This design was run with a modified .lib file in place of the original IHP SG13G2 PDK's. Gate delays, capacitances and power were changed (see the excerpt below), so these are not the results of the original IHP SG13G2. The PDK's .lef, .gds and wire RC files are unchanged.

$ cat src/rtl/cory_mux_arb_if.sv
// Bundle of request, select and grant signals between the arbiter and its requesters/mux.
// The slave modport is the arbiter side; the master modport is the requester/mux side.
interface cory_mux_arb_if #(
  parameter int R = 4
) ();
  localparam int S = (R <= 2) ? 1 : (R <= 4) ? 2 : (R <= 8) ? 3 : 4;

  logic [R-1:0] i_req;
  logic [R-1:0] i_last;
  logic         o_s_v;
  logic [S-1:0] o_s_d;
  logic         i_s_r;
  logic [R-1:0] o_gnt;
  logic         o_busy;

  modport master (
    output i_req, i_last, i_s_r,
    input  o_s_v, o_s_d, o_gnt, o_busy
  );

  modport slave (
    input  i_req, i_last, i_s_r,
    output o_s_v, o_s_d, o_gnt, o_busy
  );
endinterface

$ cat src/rtl/cory_mux_arb.sv
// Round-robin burst arbiter driving the select channel of an R-way cory_mux.
// A grant is held for up to B select beats, or until the granted requester's last beat.
module cory_mux_arb #(
  parameter int R = 4,
  parameter int B = 4
) (
  input  logic            clk,
  input  logic            reset,
  cory_mux_arb_if.slave   bus
);
  localparam int S = (R <= 2) ? 1 : (R <= 4) ? 2 : (R <= 8) ? 3 : 4;
  localparam int C = $clog2(B + 1);

  typedef enum logic [0:0] {
    IDLE  = 1'b0,
    GRANT = 1'b1
  } state_t;

  state_t       state_q, state_d;
  logic [S-1:0] sel_q, sel_d;
  logic [S-1:0] ptr_q, ptr_d;
  logic [C-1:0] cnt_q, cnt_d;
  logic [R-1:0] gnt_q, gnt_d;
  logic         busy_q, busy_d;

  logic         req_sel_s;
  logic         last_sel_s;
  logic         s_v_s;
  logic         beat_s;
  logic         release_s;
  logic [S-1:0] pick_s;
  logic [S-1:0] sel_inc_s;

  // First requester at or above ptr, wrapping at R rather than at 2^S.
  function automatic logic [S-1:0] rr_pick(input logic [R-1:0] req, input logic [S-1:0] ptr);
    logic         found;
    logic [S-1:0] res;
    int           idx;
    found = 1'b0;
    res   = '0;
    for (int k = 0; k < R; k++) begin
      idx = (int'(ptr) + k) % R;
      if (!found && req[idx]) begin
        found = 1'b1;
        res   = S'(idx);
      end
    end
    return res;
  endfunction

  function automatic logic [R-1:0] onehot(input logic [S-1:0] idx);
    logic [R-1:0] v;
    v      = '0;
    v[idx] = 1'b1;
    return v;
  endfunction

  assign req_sel_s  = bus.i_req[sel_q];
  assign last_sel_s = bus.i_last[sel_q];
  assign s_v_s      = (state_q == GRANT) && req_sel_s;
  assign beat_s     = s_v_s && bus.i_s_r;
  assign pick_s     = rr_pick(bus.i_req, ptr_q);
  assign sel_inc_s  = (sel_q == S'(R - 1)) ? S'(0) : sel_q + S'(1);

  // A dropped request can only release without a beat, since a beat needs the request.
  assign release_s  = (beat_s && (last_sel_s || (cnt_q == C'(B - 1)))) || !req_sel_s;

  // Next-state, pointer, beat counter and registered grant/busy decode.
  always_comb begin
    state_d = state_q;
    sel_d   = sel_q;
    ptr_d   = ptr_q;
    cnt_d   = cnt_q;
    case (state_q)
      IDLE: begin
        if (bus.i_req != '0) begin
          sel_d   = pick_s;
          cnt_d   = '0;
          state_d = GRANT;
        end else begin
          state_d = IDLE;
        end
      end
      GRANT: begin
        if (release_s) begin
          state_d = IDLE;
          ptr_d   = sel_inc_s;
          cnt_d   = '0;
        end else if (beat_s) begin
          cnt_d   = cnt_q + C'(1);
        end else begin
          cnt_d   = cnt_q;
        end
      end
      default: begin
        state_d = IDLE;
        cnt_d   = '0;
      end
    endcase

    busy_d = (state_d == GRANT);
    if (busy_d) begin
      gnt_d = onehot(sel_d);
    end else begin
      gnt_d = '0;
    end
  end

  // State registers with synchronous reset.
  always_ff @(posedge clk) begin
    if (reset) begin
      state_q <= IDLE;
      sel_q   <= '0;
      ptr_q   <= '0;
      cnt_q   <= '0;
      gnt_q   <= '0;
      busy_q  <= 1'b0;
    end else begin
      state_q <= state_d;
      sel_q   <= sel_d;
      ptr_q   <= ptr_d;
      cnt_q   <= cnt_d;
      gnt_q   <= gnt_d;
      busy_q  <= busy_d;
    end
  end

  assign bus.o_s_v  = s_v_s;
  assign bus.o_s_d  = sel_q;
  assign bus.o_gnt  = gnt_q;
  assign bus.o_busy = busy_q;
endmodule

$ cat src/flat_wrapper.sv
// flat-port wrapper written by rule: the top's interface ports become plain ports
module cory_mux_arb_flat 
#(
  parameter int R = 4,
  parameter int B = 4
)
  (clk, reset, bus_i_req, bus_i_last, bus_i_s_r, bus_o_s_v, bus_o_s_d, bus_o_gnt, bus_o_busy);
  cory_mux_arb_if #(.R(R)) bus_i ();
  input  logic clk;
  input  logic reset;
  input wire logic [$bits(bus_i.i_req)-1:0] bus_i_req;
  input wire logic [$bits(bus_i.i_last)-1:0] bus_i_last;
  input wire logic [$bits(bus_i.i_s_r)-1:0] bus_i_s_r;
  output wire logic [$bits(bus_i.o_s_v)-1:0] bus_o_s_v;
  output wire logic [$bits(bus_i.o_s_d)-1:0] bus_o_s_d;
  output wire logic [$bits(bus_i.o_gnt)-1:0] bus_o_gnt;
  output wire logic [$bits(bus_i.o_busy)-1:0] bus_o_busy;
  assign bus_i.i_req = bus_i_req;
  assign bus_i.i_last = bus_i_last;
  assign bus_i.i_s_r = bus_i_s_r;
  assign bus_o_s_v = bus_i.o_s_v;
  assign bus_o_s_d = bus_i.o_s_d;
  assign bus_o_gnt = bus_i.o_gnt;
  assign bus_o_busy = bus_i.o_busy;
  cory_mux_arb #(.R(R), .B(B)) u_core (.clk(clk), .reset(reset), .bus(bus_i));
endmodule
$ cat config.mk
export PLATFORM = ihp-sg13g2
export DESIGN_NAME = cory_mux_arb_flat
export DESIGN_NICKNAME = d
export VERILOG_FILES = /design/src/rtl/cory_mux_arb_if.sv /design/src/rtl/cory_mux_arb.sv /design/src/flat_wrapper.sv
export SDC_FILE = /design/constraint.sdc
export NUM_CORES = 1
export LEC_CHECK = 0
export BUFFER_PORTS_ARGS = -buffer_cell sg13g2_buf_2
export CELL_PAD_IN_SITES_DETAIL_PLACEMENT = 1
export CELL_PAD_IN_SITES_GLOBAL_PLACEMENT = 1
export CORE_AREA = 30 30 93 96
export DETAILED_ROUTE_END_ITERATION = 8
export DIE_AREA = 0 0 123 126
export HOLD_SLACK_MARGIN = 0.08
export LIB_FILES = /design/modified/sg13g2_stdcell_typ_1p20V_25C.lib
export PLACE_DENSITY = 0.63
export SETUP_SLACK_MARGIN = 0.1
export SLEW_MARGIN = 20
export SYNTH_ARGS = -nofsm -noshare
export SYNTH_HDL_FRONTEND = slang
export SYNTH_SLANG_ARGS = --single-unit
$ cat constraint.sdc
create_clock -name clk -period 2.25 [get_ports clk]
set_clock_uncertainty 0.1 [all_clocks]
set_input_delay 0.1125 -clock clk [delete_from_list [all_inputs] [get_ports clk]]
set_output_delay 0.1125 -clock clk [all_outputs]
set_load 0.01 [all_outputs]
$ cat ihp-sg13g2_excerpts/config.mk
# From ihp-sg13g2/config.mk (excerpt)
# A value set with ?= is a default, which the design's own settings replace.
export DONT_USE_CELLS += \
sg13g2_lgcp_1 \
sg13g2_sighold \
sg13g2_slgcp_1 \
sg13g2_dfrbp_2
export MIN_ROUTING_LAYER    ?= Metal2
export MAX_ROUTING_LAYER    ?= Metal5
$ cat ihp-sg13g2_excerpts/tech.lef
# From ihp-sg13g2/lef/sg13g2_tech.lef (excerpt)
LAYER Metal2
  TYPE ROUTING ;
  DIRECTION VERTICAL ;
  PITCH 0.48 ;
  WIDTH 0.20 ;
END Metal2
LAYER Metal3
  TYPE ROUTING ;
  DIRECTION HORIZONTAL ;
  PITCH 0.42 ;
  WIDTH 0.20 ;
END Metal3
LAYER Metal4
  TYPE ROUTING ;
  DIRECTION VERTICAL ;
  PITCH 0.48 ;
  WIDTH 0.20 ;
END Metal4
LAYER Metal5
  TYPE ROUTING ;
  DIRECTION HORIZONTAL ;
  PITCH 0.42 ;
  WIDTH 0.20 ;
END Metal5
# From ihp-sg13g2/lef/sg13g2_stdcell.lef (excerpt)
SITE CoreSite
  CLASS CORE ;
  SIZE 0.48 BY 3.78 ;
END CoreSite
$ cat ihp-sg13g2_excerpts/setRC.tcl
# From ihp-sg13g2/setRC.tcl (excerpt)
# kohm/um and pF/um, for estimates until the routed wires are extracted.
set_layer_rc -layer Metal2 -resistance 2.53519E-03 -capacitance 1.69121E-04
set_layer_rc -layer Metal3 -resistance 1.54329E-03 -capacitance 1.82832E-04
set_layer_rc -layer Metal4 -resistance 6.31424E-04 -capacitance 1.66454E-04
set_layer_rc -layer Metal5 -resistance 6.84051E-04 -capacitance 8.57431E-05
set_wire_rc -signal -resistance 2.07259E-03 -capacitance 1.73072E-04
set_wire_rc -clock -resistance 2.48603E-03 -capacitance 1.44812E-04
$ cat ihp-sg13g2_excerpts/modified/cells.lib
/* modified .lib: these are not the original PDK's values */
/* Excerpt of the modified library that the flow read. It holds, for a selection of cell families,
   the type with the most instances after synthesis of the first run. It also covers part of the
   worst setup path after synthesis of the first run. Delay tables are given for some arcs of that
   path, cut to the rows and columns near its slews and loads. Of an arc's conditions, only those
   that set its delay on the path are kept. The other tables are samples, cut to their first index
   points. Other cells, attributes and tables are omitted. */
/* /design/modified/sg13g2_stdcell_typ_1p20V_25C.lib (modified) */
library (sg13g2_stdcell_typ_1p20V_25C) {
  delay_model : table_lookup;
  capacitive_load_unit (1,pf);
  leakage_power_unit : "1pW";
  time_unit : "1ns";
  voltage_unit : "1V";
  input_threshold_pct_fall : 50;
  input_threshold_pct_rise : 50;
  nom_voltage : 1.2;
  output_threshold_pct_fall : 50;
  output_threshold_pct_rise : 50;
  slew_lower_threshold_pct_fall : 20;
  slew_lower_threshold_pct_rise : 20;
  slew_upper_threshold_pct_fall : 80;
  slew_upper_threshold_pct_rise : 80;
  power_lut_template (POWER_7x7ds1) {
    variable_1 : input_transition_time;
    variable_2 : total_output_net_capacitance;
  }
  lu_table_template (TIMING_DELAY_7x7ds1) {
    variable_1 : input_net_transition;
    variable_2 : total_output_net_capacitance;
  }
  power_lut_template (passive_POWER_7x1ds1) {
    variable_1 : input_transition_time;
  }
  cell (sg13g2_a21oi_1) {
    area : 9.072;
    cell_leakage_power : 84.713;
    pin (Y) {
      direction : "output";
      function : "!((A1*A2)+B1)";
      max_capacitance : 0.3;
      timing () {
        related_pin : "A2";
        timing_sense : negative_unate;
        timing_type : combinational;
        cell_rise (TIMING_DELAY_7x7ds1) {
          index_1 ("0.0966, 0.174");
          index_2 ("0.001, 0.0234, 0.039");
          values ( \
            "0.0930994, 0.245993, 0.34734", \
            "0.112152, 0.277173, 0.379495" \
          );
        }
      }
      internal_power () {
        related_pin : "B1";
        rise_power (POWER_7x7ds1) {
          index_1 ("0.0186, 0.0966, 0.174");
          index_2 ("0.001, 0.0234");
          values ( \
            "0.00182997, 0.00219508", \
            "0.00178146, 0.00199201", \
            "0.00190712, 0.00192954" \
          );
        }
      }
    }
    pin (A1) {
      direction : "input";
      capacitance : 0.00418935;
      rise_capacitance : 0.00415043;
      fall_capacitance : 0.00422827;
    }
    pin (A2) {
      direction : "input";
      capacitance : 0.00423879;
      rise_capacitance : 0.00430319;
      fall_capacitance : 0.00417439;
    }
    pin (B1) {
      direction : "input";
      capacitance : 0.00400082;
      rise_capacitance : 0.00409883;
      fall_capacitance : 0.00390283;
    }
  }
  cell (sg13g2_and2_1) {
    area : 9.072;
    cell_leakage_power : 100.455;
    pin (X) {
      direction : "output";
      function : "(A*B)";
      max_capacitance : 0.3;
    }
    pin (A) {
      direction : "input";
      capacitance : 0.00330533;
      rise_capacitance : 0.00330768;
      fall_capacitance : 0.00330296;
    }
    pin (B) {
      direction : "input";
      capacitance : 0.00329696;
      rise_capacitance : 0.00336635;
      fall_capacitance : 0.00322756;
    }
  }
  cell (sg13g2_and2_2) {
    area : 10.8864;
    pin (X) {
      direction : "output";
      function : "(A*B)";
      max_capacitance : 0.6;
      timing () {
        related_pin : "B";
        timing_sense : positive_unate;
        timing_type : combinational;
        cell_rise (TIMING_DELAY_7x7ds1) {
          index_1 ("0.0186, 0.0966, 0.174");
          index_2 ("0.001, 0.0468");
          values ( \
            "0.145985, 0.277528", \
            "0.202776, 0.335512", \
            "0.244388, 0.380089" \
          );
        }
      }
    }
    pin (A) {
      direction : "input";
      capacitance : 0.00330023;
      rise_capacitance : 0.00330543;
      fall_capacitance : 0.00329502;
    }
    pin (B) {
      direction : "input";
      capacitance : 0.00331919;
      rise_capacitance : 0.00339483;
      fall_capacitance : 0.00324354;
    }
  }
  cell (sg13g2_and3_2) {
    area : 12.7008;
    pin (X) {
      direction : "output";
      function : "(A*B*C)";
      max_capacitance : 0.6;
      timing () {
        related_pin : "A";
        timing_sense : positive_unate;
        timing_type : combinational;
        cell_rise (TIMING_DELAY_7x7ds1) {
          index_1 ("0.0186, 0.0966, 0.174");
          index_2 ("0.001, 0.0468, 0.078");
          values ( \
            "0.18938, 0.33908, 0.416436", \
            "0.247899, 0.398727, 0.475522", \
            "0.294312, 0.447781, 0.524804" \
          );
        }
      }
    }
    pin (A) {
      direction : "input";
      capacitance : 0.0033208;
      rise_capacitance : 0.00331595;
      fall_capacitance : 0.00332565;
    }
    pin (B) {
      direction : "input";
      capacitance : 0.00328115;
      rise_capacitance : 0.00334208;
      fall_capacitance : 0.00322022;
    }
    pin (C) {
      direction : "input";
      capacitance : 0.00328619;
      rise_capacitance : 0.00336175;
      fall_capacitance : 0.00321064;
    }
  }
  cell (sg13g2_buf_8) {
    area : 23.5872;
    cell_leakage_power : 720.398;
    pin (X) {
      direction : "output";
      function : "A";
      max_capacitance : 2.4;
      timing () {
        related_pin : "A";
        timing_sense : positive_unate;
        timing_type : combinational;
        cell_rise (TIMING_DELAY_7x7ds1) {
          index_1 ("0.0186, 0.0966, 0.174");
          index_2 ("0.001, 0.1872");
          values ( \
            "0.0748663, 0.172473", \
            "0.125529, 0.224711", \
            "0.15849, 0.260303" \
          );
        }
      }
    }
    pin (A) {
      direction : "input";
      capacitance : 0.00950802;
      rise_capacitance : 0.00966682;
      fall_capacitance : 0.00934922;
    }
  }
  cell (sg13g2_dfrbpq_1) {
    area : 48.9888;
    cell_leakage_power : 347.151;
    pin (Q) {
      direction : "output";
      function : "IQ";
      max_capacitance : 0.3;
      timing () {
        related_pin : "CLK";
        timing_sense : non_unate;
        timing_type : rising_edge;
        cell_rise (TIMING_DELAY_7x7ds1) {
          index_1 ("0.0186, 0.0966");
          index_2 ("0.0234, 0.039, 0.0648, 0.108");
          values ( \
            "0.259221, 0.3099, 0.393988, 0.533852", \
            "0.303851, 0.354667, 0.438336, 0.578292" \
          );
        }
      }
    }
    pin (CLK) {
      direction : "input";
      capacitance : 0.00329592;
      rise_capacitance : 0.00353353;
      fall_capacitance : 0.00301871;
      internal_power () {
        rise_power (passive_POWER_7x1ds1) {
          index_1 ("0.0186, 0.0966");
          values ( \
            "0.00850604, 0.00820859" \
          );
        }
      }
    }
    pin (D) {
      direction : "input";
      capacitance : 0.00168935;
      rise_capacitance : 0.00167734;
      fall_capacitance : 0.00170137;
    }
    pin (RESET_B) {
      direction : "input";
      capacitance : 0.00605313;
      rise_capacitance : 0.00606494;
      fall_capacitance : 0.00604327;
    }
    ff (IQ,IQN) {
      clear : "RESET_B'";
      clocked_on : "CLK";
      next_state : "D";
    }
  }
  cell (sg13g2_inv_1) {
    area : 5.4432;
    cell_leakage_power : 59.853;
    pin (Y) {
      direction : "output";
      function : "!(A)";
      max_capacitance : 0.3;
      timing () {
        related_pin : "A";
        timing_sense : negative_unate;
        timing_type : combinational;
        cell_rise (TIMING_DELAY_7x7ds1) {
          index_1 ("0.0186, 0.0966");
          index_2 ("0.001, 0.0234");
          values ( \
            "0.0250889, 0.103574", \
            "0.0485967, 0.155402" \
          );
        }
      }
    }
    pin (A) {
      direction : "input";
      capacitance : 0.00384238;
      rise_capacitance : 0.00391173;
      fall_capacitance : 0.00377305;
    }
  }
  cell (sg13g2_mux2_1) {
    area : 18.144;
    cell_leakage_power : 160.12;
    pin (X) {
      direction : "output";
      function : "(!S*A0)+(S*A1)";
      max_capacitance : 0.3;
    }
    pin (A0) {
      direction : "input";
      capacitance : 0.00266933;
      rise_capacitance : 0.00271009;
      fall_capacitance : 0.00262856;
    }
    pin (A1) {
      direction : "input";
      capacitance : 0.00276923;
      rise_capacitance : 0.00280982;
      fall_capacitance : 0.00272863;
    }
    pin (S) {
      direction : "input";
      capacitance : 0.0048483;
      rise_capacitance : 0.00489273;
      fall_capacitance : 0.00480387;
    }
  }
  cell (sg13g2_mux4_1) {
    area : 38.1024;
    pin (X) {
      direction : "output";
      function : "(A0*(!S0*!S1))+(A1*(S0*!S1))+(A2*(!S0*S1))+(A3*(S0*S1))";
      max_capacitance : 0.3;
      timing () {
        related_pin : "S0";
        timing_sense : positive_unate;
        timing_type : combinational;
        when : "(!A2 * A3 * S1)";
        cell_rise (TIMING_DELAY_7x7ds1) {
          index_1 ("0.174, 0.3294, 0.6408");
          index_2 ("0.001, 0.0234");
          values ( \
            "0.200693, 0.28899", \
            "0.247088, 0.33963", \
            "0.314903, 0.41575" \
          );
        }
      }
    }
    pin (A0) {
      direction : "input";
      capacitance : 0.0026711;
      rise_capacitance : 0.00271284;
      fall_capacitance : 0.00262936;
    }
    pin (A1) {
      direction : "input";
      capacitance : 0.00264935;
      rise_capacitance : 0.00268853;
      fall_capacitance : 0.00261018;
    }
    pin (A2) {
      direction : "input";
      capacitance : 0.00266981;
      rise_capacitance : 0.00270989;
      fall_capacitance : 0.00262973;
    }
    pin (A3) {
      direction : "input";
      capacitance : 0.0027291;
      rise_capacitance : 0.00276805;
      fall_capacitance : 0.00269013;
    }
    pin (S0) {
      direction : "input";
      capacitance : 0.00791883;
      rise_capacitance : 0.00943743;
      fall_capacitance : 0.00640022;
    }
    pin (S1) {
      direction : "input";
      capacitance : 0.00481733;
      rise_capacitance : 0.00487037;
      fall_capacitance : 0.00476429;
    }
  }
  cell (sg13g2_nand4_1) {
    area : 10.8864;
    cell_leakage_power : 88.8246;
    pin (Y) {
      direction : "output";
      function : "!(A*B*C*D)";
      max_capacitance : 0.3;
      timing () {
        related_pin : "C";
        timing_sense : negative_unate;
        timing_type : combinational;
        cell_fall (TIMING_DELAY_7x7ds1) {
          index_1 ("0.0966, 0.174");
          index_2 ("0.001, 0.0234");
          values ( \
            "0.18347, 0.502429", \
            "0.214835, 0.548048" \
          );
        }
      }
    }
    pin (A) {
      direction : "input";
      capacitance : 0.00312942;
      rise_capacitance : 0.00316369;
      fall_capacitance : 0.00309514;
    }
    pin (B) {
      direction : "input";
      capacitance : 0.00328127;
      rise_capacitance : 0.00338661;
      fall_capacitance : 0.00317592;
    }
    pin (C) {
      direction : "input";
      capacitance : 0.00330169;
      rise_capacitance : 0.00342088;
      fall_capacitance : 0.00318249;
    }
    pin (D) {
      direction : "input";
      capacitance : 0.00326928;
      rise_capacitance : 0.00340218;
      fall_capacitance : 0.00313639;
    }
  }
  cell (sg13g2_nor2_1) {
    area : 7.2576;
    cell_leakage_power : 58.0465;
    pin (Y) {
      direction : "output";
      function : "!(A+B)";
      max_capacitance : 0.3;
      timing () {
        related_pin : "A";
        timing_sense : negative_unate;
        timing_type : combinational;
        cell_rise (TIMING_DELAY_7x7ds1) {
          index_1 ("0.0186, 0.0966, 0.174");
          index_2 ("0.001, 0.0234");
          values ( \
            "0.0570491, 0.235167", \
            "0.0892304, 0.277494", \
            "0.106716, 0.314427" \
          );
        }
      }
      internal_power () {
        related_pin : "B";
        rise_power (POWER_7x7ds1) {
          index_1 ("0.0186, 0.0966, 0.174");
          index_2 ("0.001, 0.0234");
          values ( \
            "0.00201821, 0.00239569", \
            "0.00194284, 0.00216684", \
            "0.00208206, 0.00214686" \
          );
        }
      }
    }
    pin (A) {
      direction : "input";
      capacitance : 0.00297987;
      rise_capacitance : 0.00295194;
      fall_capacitance : 0.0030078;
    }
    pin (B) {
      direction : "input";
      capacitance : 0.00286068;
      rise_capacitance : 0.00293291;
      fall_capacitance : 0.00278843;
    }
  }
  cell (sg13g2_o21ai_1) {
    area : 9.072;
    cell_leakage_power : 112.71;
    pin (Y) {
      direction : "output";
      function : "!((A1+A2)*B1)";
      max_capacitance : 0.3;
      timing () {
        related_pin : "A1";
        timing_sense : negative_unate;
        timing_type : combinational;
        cell_rise (TIMING_DELAY_7x7ds1) {
          index_1 ("0.0186, 0.0966");
          index_2 ("0.001, 0.0234");
          values ( \
            "0.0868939, 0.290715", \
            "0.123953, 0.332842" \
          );
        }
      }
    }
    pin (A1) {
      direction : "input";
      capacitance : 0.00418072;
      rise_capacitance : 0.00429558;
      fall_capacitance : 0.00406586;
    }
    pin (A2) {
      direction : "input";
      capacitance : 0.00414234;
      rise_capacitance : 0.00437415;
      fall_capacitance : 0.00391054;
    }
    pin (B1) {
      direction : "input";
      capacitance : 0.00397994;
      rise_capacitance : 0.00409153;
      fall_capacitance : 0.00386835;
    }
  }
  cell (sg13g2_or2_1) {
    area : 9.072;
    cell_leakage_power : 79.2775;
    pin (X) {
      direction : "output";
      function : "(A+B)";
      max_capacitance : 0.3;
      timing () {
        related_pin : "A";
        timing_sense : positive_unate;
        timing_type : combinational;
        cell_rise (TIMING_DELAY_7x7ds1) {
          index_1 ("0.0186, 0.0966, 0.174");
          index_2 ("0.001, 0.0234");
          values ( \
            "0.0631307, 0.137022", \
            "0.104754, 0.179231", \
            "0.131597, 0.207048" \
          );
        }
      }
    }
    pin (A) {
      direction : "input";
      capacitance : 0.00281437;
      rise_capacitance : 0.0028036;
      fall_capacitance : 0.00282514;
    }
    pin (B) {
      direction : "input";
      capacitance : 0.00261872;
      rise_capacitance : 0.00267781;
      fall_capacitance : 0.00255961;
    }
  }
  cell (sg13g2_tiehi) {
    area : 7.2576;
    cell_leakage_power : 62.1307;
    pin (L_HI) {
      direction : "output";
      function : "1";
    }
  }
  cell (sg13g2_xnor2_1) {
    area : 14.5152;
    cell_leakage_power : 136.337;
    pin (Y) {
      direction : "output";
      function : "!(A^B)";
      max_capacitance : 0.3;
      timing () {
        related_pin : "A";
        timing_sense : non_unate;
        timing_type : combinational;
        cell_rise (TIMING_DELAY_7x7ds1) {
          index_1 ("0.0186, 0.0966, 0.174");
          index_2 ("0.001, 0.0234");
          values ( \
            "0.0848579, 0.290807", \
            "0.127823, 0.340989", \
            "0.154514, 0.384333" \
          );
        }
      }
    }
    pin (A) {
      direction : "input";
      capacitance : 0.00775807;
      rise_capacitance : 0.00780387;
      fall_capacitance : 0.00771227;
    }
    pin (B) {
      direction : "input";
      capacitance : 0.00702187;
      rise_capacitance : 0.00705126;
      fall_capacitance : 0.00699247;
    }
  }
}
The following results are with the modified .lib, not the original.
# Use of the excerpt's cells after synthesis of the first run
[synth_cells_by_type]
columns = ["cell_type", "count", "area_um2"]
rows = [
  ["dfrbpq_1", 12, 587.9],
  ["a21oi_1", 11, 99.8],
  ["nor2_1", 7, 50.8],
  ["inv_1", 6, 32.7],
  ["and2_1", 5, 45.4],
  ["and2_2", 3, 32.7],
  ["nand4_1", 3, 32.7],
  ["or2_1", 3, 27.2],
  ["mux2_1", 2, 36.3],
  ["o21ai_1", 2, 18.1],
  ["mux4_1", 1, 38.1],
  ["buf_8", 1, 23.6],
  ["xnor2_1", 1, 14.5],
  ["and3_2", 1, 12.7],
  ["tiehi", 1, 7.3],
  ["types not in the excerpt (11)", 25, 255.7],
  ["all cells", 84, 1315.3],
]

# Slew, load and delay along the worst setup path after synthesis of the first run
# No wires, ideal clock.
[synth_launch]
path_kind = "flip-flop to flip-flop"
launch_clk_at_ns = 0.0000
[synth_arcs]
columns = ["cell_type", "pins", "edges", "in_slew_ns", "fanout", "output_load_pF", "cell_delay_ns"]
rows = [
  ["dfrbpq_1", "CLK->Q", "rise->rise", 0.0000, 7, 0.0401, 0.3029],
  ["mux4_1", "S0->X", "rise->rise", 0.1990, 4, 0.0140, 0.2598],
  ["and2_2", "B->X", "rise->rise", 0.0851, 2, 0.0133, 0.2300],
  ["and3_2", "A->X", "rise->rise", 0.0785, 4, 0.0154, 0.2816],
  ["nand4_1", "C->Y", "rise->fall", 0.0990, 1, 0.0042, 0.2297],
  ["a21oi_1", "A2->Y", "fall->rise", 0.1652, 1, 0.0017, 0.1149],
]
[synth_path_end]
arrival_time_ns = 1.4189
required_time_ns = 1.9982
slack_ns = 0.5793

The following results are with the modified .lib, not the original.
==> results_dict.tcl, run 1 <==
set metrics [dict create \
    synth_area_per_cell_um2 15.7 \
    clkTransAtPathRegs_ps 110 \
    ys_seq_elements 12 \
    final-max-slew-violation-count 0 \
    yosysWarnings 1 \
    clk_latency_ps 250 \
    route.detailed.drc 0 \
    start_kind "flip-flop" \
    drv_fanout 0 \
    yosysUniqueCellTypes 26 \
    numCtsBuffers 3 \
    pwr-share-clk_pct 16.0 \
    finalSetupTns_ps 0 \
    yosysSeqAreaShare_pct 44.7 \
    drt_wl_total_um 2900 \
    start_util_pct 32.8 \
    grt_pass1_vias 710 \
    register_area_um2 588 \
    dpl.hpwl_um 2390 \
    dp_slack_ps 396 \
    coreArea_um2 4010 \
    grt-ovfl-total 0 \
    n_antenna_cell 0 \
    clock-root-buffer "buf_2" \
    vias 661 \
    drv_cap 0 \
    port_buffers 18 \
    max_freq_mhz 522 \
    drt_iter0_markers 14 \
    dieArea_um2 15500 \
    nWellTaps 0 \
    cellPowerDensity_nw_per_um2 271 \
    pwr-share-seq_pct 60.2 \
    status "complete, no violations" \
    rsz0062_at_grt "no" \
    synth_area_um2 1320 \
    path_class "flip-flop to flip-flop" \
    routedWlPerCell_um 24.8 \
    antenna_found_initial 0 \
    final_nets 130 \
    p_sw_share_pct 29.2 \
    peakVddDrop_mv 1.19 \
    die_w_um 123 \
    ctsResizeCount 0 \
    syn2layout_area_growth_pct 19.9 \
    min_period_ps 1910 \
    hold_viol_final 0 \
    grt_pass1_wl_um 4540 \
    power_switching_mw 0.125 \
    setup_viol 0 \
    grt_max_degree 9 \
    min_path_type "input port to flip-flop" \
    arrival_ps 1920 \
    rows 17 \
    timing.final.ws_setup_ps 336 \
    via_per_inst 5.65 \
    cts_setup_buffers 0 \
    routabilityCongestion 0.519 \
    p_leak_nw 150 \
    ant_nets 0 \
    cp_max_fo 6 \
    fp.dieH_um 126 \
    hold_buffers 0 \
    worst-slew-pin-transition_ps 329 \
    critPathCaptureType "flip-flop" \
    clock_sinks 12 \
    netlist_instances 84 \
    combinationalPowerShare_pct 23.8 \
    htreeDepth 1 \
    cts_tree "built" \
    multiInputGateArea_um2 664 \
    grt_usage_pct 2.64 \
    required_ps 2260 \
    max_slew_margin_pct 86.9 \
    p_int_mw 0.303 \
    period_share_pct 85.1 \
    io_pins 19 \
    fillers 314 \
    drive_above_1_share_pct 21.4 \
    clockBufferDepth 2 \
    dr.pass1.iters 4 \
]
critical path, cell delays in order (launching register included):
cell and delay [ps]:
dfrbpq_1 360, mux2_1 230, a22oi_1 170, nand4_1 380, a221oi_1 290, and2_1 240
power groups by stage:
stage | sequential (mW) | clock, mW | combinational [mW]
2_1_floorplan | 0.262 | 0 | 0.0707
3_3_place_gp | 0.263 | 0 | 0.103
3_5_place_dp | 0.264 | 0 | 0.104
4_1_cts | 0.258 | 0.0719 | 0.105
5_1_grt | 0.260 | 0.0784 | 0.115
6_report | 0.257 | 0.0683 | 0.102
path summary, 6_finish.rpt:
kind	startpoint	endpoint	slack [ps]	cells after the start
max	u_core.bus.o_s_d[1]	u_core.bus.o_gnt[2]	340	5
min	reset	u_core.cnt_q[1]	160	3
max reg2reg	u_core.bus.o_s_d[1]	u_core.bus.o_gnt[2]	340	5
min reg2reg	u_core.cnt_q[2]	u_core.cnt_q[2]	280	2
layer usage:
metal / vias to the layer above / track usage, % / routed length (um)
Metal1: 361 / - / -
Metal2: 292 / 6.07 / 1420
Metal3: 8 / 4.66 / 1420
Metal4: 0 / 0 / 57
Metal5: - / 0 / 0
logic make-up after synthesis:
family	count (synthesis)	share of synthesized area [%]
AOI/OAI and AO/OA	20	15.3
xor gates and xnor gates	1	1.10
muxes	3	5.66
other	1	0.552
buffers and inverters	7	4.28
DFF	12	44.7
and+or+nand+nor	40	28.4
state kept, by name, summed over array words and instances, names as in the netlist:
| signal | flops |
|---|---|
| u_core.bus.o_s_d | 2 |
| u_core.cnt_q | 3 |
| u_core.ptr_q | 2 |
| u_core.bus.o_gnt | 4 |
| u_core.state_q | 1 |
layout make-up:
class | instances | area share, %
clock buffer | 3 | 1.73
tie | 12 | 5.52
multi-input combinational | 64 | 42.1
sequential | 12 | 37.3
inverter | 6 | 2.07
timing repair buffer | 20 | 11.3
layout by cell type, fill, tap and decap left out, drive strengths merged, types with 2 or more instances in the layout:
cell    count
a21o        2
a21oi      11
a22oi       4
and2        8
and3        3
buf        23
dfrbpq     12
inv         6
mux2        2
nand2       2
nand2b      2
nand4       3
nor2        7
nor2b       4
nor3        5
o21ai       2
or2         3
tiehi      12
synthesized netlist by cell type:
cell type  number  area, um^2
nor3_1          5        45.4
nand2b_1        2        18.1
a221oi_1        1        14.5
nor2_1          7        50.8
and2_2          3        32.7
a21oi_1        11        99.8
mux4_1          1        38.1
and3_1          2        25.4
nand3b_1        1        12.7
nor4_1          1        10.9
a21o_1          2        25.4
and3_2          1        12.7
inv_1           6        32.7
or2_1           3        27.2
xnor2_1         1        14.5
nand3_1         1        9.07
and2_1          5        45.4
tiehi           1        7.26
nand2_1         2        14.5
o21ai_1         2        18.1
nor2b_1         4        36.3
a22oi_1         4        43.4
nand4_1         3        32.7
mux2_1          2        36.3
dfrbpq_1       12         588
buf_8           1        23.6
stage by stage:
stage | total power, mW | area, um^2 | std cells | util, % | hold WS [ps]
finish | 0.427 | 1580 | 117 | 39.3 | 164
global route | 0.453 | 1580 | 117 | 39.3 | 195
CTS | 0.434 | 1580 | 117 | 39.3 | 180
detailed placement | 0.368 | 1550 | 114 | 38.6 | 249
global placement | 0.366 | 1550 | 114 | 38.6 | 246
floorplan | 0.333 | 1400 | 95 | - | 74.7
No activity file was read; power rests on OpenSTA's default activity.
==> run 2: changes to the inputs <==
Settings changed: PLACE_DENSITY 0.63 to default, PLACE_DENSITY_LB_ADDON from default to 0.1.
Clock period 2.25 ns to 2.3 ns, I/O delays scaled along.
The following results are with the modified .lib, not the original.
==> run 2 against run 1 <==
Against the previous run:
- cell count unchanged
- routed wire length decreased by 0.55%
- critical endpoint unchanged
- first-iteration DRC count increased to 2.7 times the previous value
- largest cell class unchanged
- non-clock buffer count unchanged
- register-to-register slack improved by 50 ps
==> results_dict.tcl, run 2 (synthesized netlist as in run 1, its figures left out) <==
set metrics [dict create \
    final_nets 130 \
    io_pins 19 \
    clockBufferDepth 2 \
    final_util_pct 39.3 \
    pwr-share-seq_pct 60.7 \
    drt_iter0_markers 38 \
    place_area_um2 1550 \
    via_per_inst 5.66 \
    metal3WireLength_um 1370 \
    antenna_found_initial 0 \
    p_total_mw 0.416 \
    pwr-share-clk_pct 15.7 \
    p_leak_nw 150 \
    register_area_um2 588 \
    fillers 304 \
    holdWs_ps 188 \
    largest_reg_flops 4 \
    syn2layout_area_growth_pct 19.9 \
    grt-ovfl-total 0 \
    p_int_mw 0.296 \
    layout_common_cells "buf_2, dfrbpq_1, tiehi" \
    die_w_um 123 \
    timing.final.ws_setup_ps 387 \
    start_kind "flip-flop" \
    htreeDepth 1 \
    drv_fanout 0 \
    max_freq_mhz 523 \
    period_share_pct 83.2 \
    metal4_length_um 13 \
    ctsResizeCount 0 \
    critPathCaptureType "flip-flop" \
    multiInputGateArea_um2 664 \
    grt_usage_pct 2.66 \
    cts_setup_buffers 0 \
    grt_pass1_vias 727 \
    cp_max_fo 6 \
    clk_latency_ps 250 \
    route.detailed.drc 0 \
    n_antenna_cell 0 \
    max_slew_margin_pct 86.9 \
    layout_commonest_cell "buf_2" \
    clock-root-buffer "buf_2" \
    dieArea_um2 15500 \
    arrival_ps 1910 \
    drv_cap 0 \
    finalSetupTns_ps 0 \
    routedWlPerCell_um 24.6 \
    drive_above_1_share_pct 21.4 \
    min_period_ps 1910 \
    numCtsBuffers 3 \
    nWellTaps 0 \
    rsz0062_at_grt "no" \
    combinationalPowerShare_pct 23.7 \
    power_switching_mw 0.120 \
    clkTransAtPathRegs_ps 110 \
    port_buffers 18 \
    rows 17 \
    final_area_um2 1580 \
    path_class "flip-flop to flip-flop" \
    grt_max_degree 9 \
    dpl.hpwl_um 2390 \
    drt_wl_total_um 2880 \
    hold_viol_final 0 \
    grt_pass1_wl_um 4550 \
    dr.pass1.iters 4 \
    coreArea_um2 4010 \
    cellPowerDensity_nw_per_um2 264 \
    final-max-slew-violation-count 0 \
    worst-slew-pin-transition_ps 330 \
    hold_buffers 0 \
    ant_nets 0 \
    setup_viol 0 \
    clock_sinks 12 \
    status "complete, no violations" \
    cts_tree "built" \
    required_ps 2300 \
    min_path_type "input port to flip-flop" \
    peakVddDrop_mv 0.941 \
    metal2Wirelength_um 1500 \
    dp_cells 114 \
    routabilityCongestion 0.527 \
    fp.dieH_um 126 \
    stdcell_count 117 \
    dp_slack_ps 435 \
    vias 662 \
    p_sw_share_pct 28.9 \
    start_util_pct 32.8 \
]
[run 2: cell counts in the layout (fill, tap and decap cells not counted)]
No cell type changed its count.
[run 2: routing by layer]
layer / GRT usage (%) / part of all wire (%)
Metal5: 0 / 0
Metal4: 0 / 0.45
Metal3: 4.46 / 47
Metal2: 6.42 / 52
[run 2: final timing paths]
path,start,slack (ps),depth (start not counted),end
worst max-delay path,u_core.bus.o_s_d[1],390,5,u_core.bus.o_gnt[2]
worst min-delay path,reset,190,3,u_core.cnt_q[0]
worst max register to register,u_core.bus.o_s_d[1],390,5,u_core.bus.o_gnt[2]
worst min register to register,u_core.cnt_q[2],290,2,u_core.cnt_q[2]
[run 2: critical path, cell delays in order (launching register included)]
cell	delay, ps
dfrbpq_1	360
mux2_1	220
a22oi_1	170
nand4_1	380
a221oi_1	300
and2_1	240
[run 2: area by class of cell]
type,instances,area share [%]
inverters,6,2.07
repair buffers,20,11.3
tie cells,12,5.52
flip-flops and latches,12,37.3
clock buffers,3,1.73
multi-input cells,64,42.1
[run 2: power groups by stage]
stage / Clock, mW / Sequential (mW) / Combinational, mW
after global routing: 0.0751 / 0.254 / 0.112
after global placement: 0 / 0.258 / 0.101
after CTS: 0.0696 / 0.252 / 0.101
final: 0.0652 / 0.253 / 0.0986
after floorplan: 0 / 0.256 / 0.0692
after detailed placement: 0 / 0.259 / 0.101
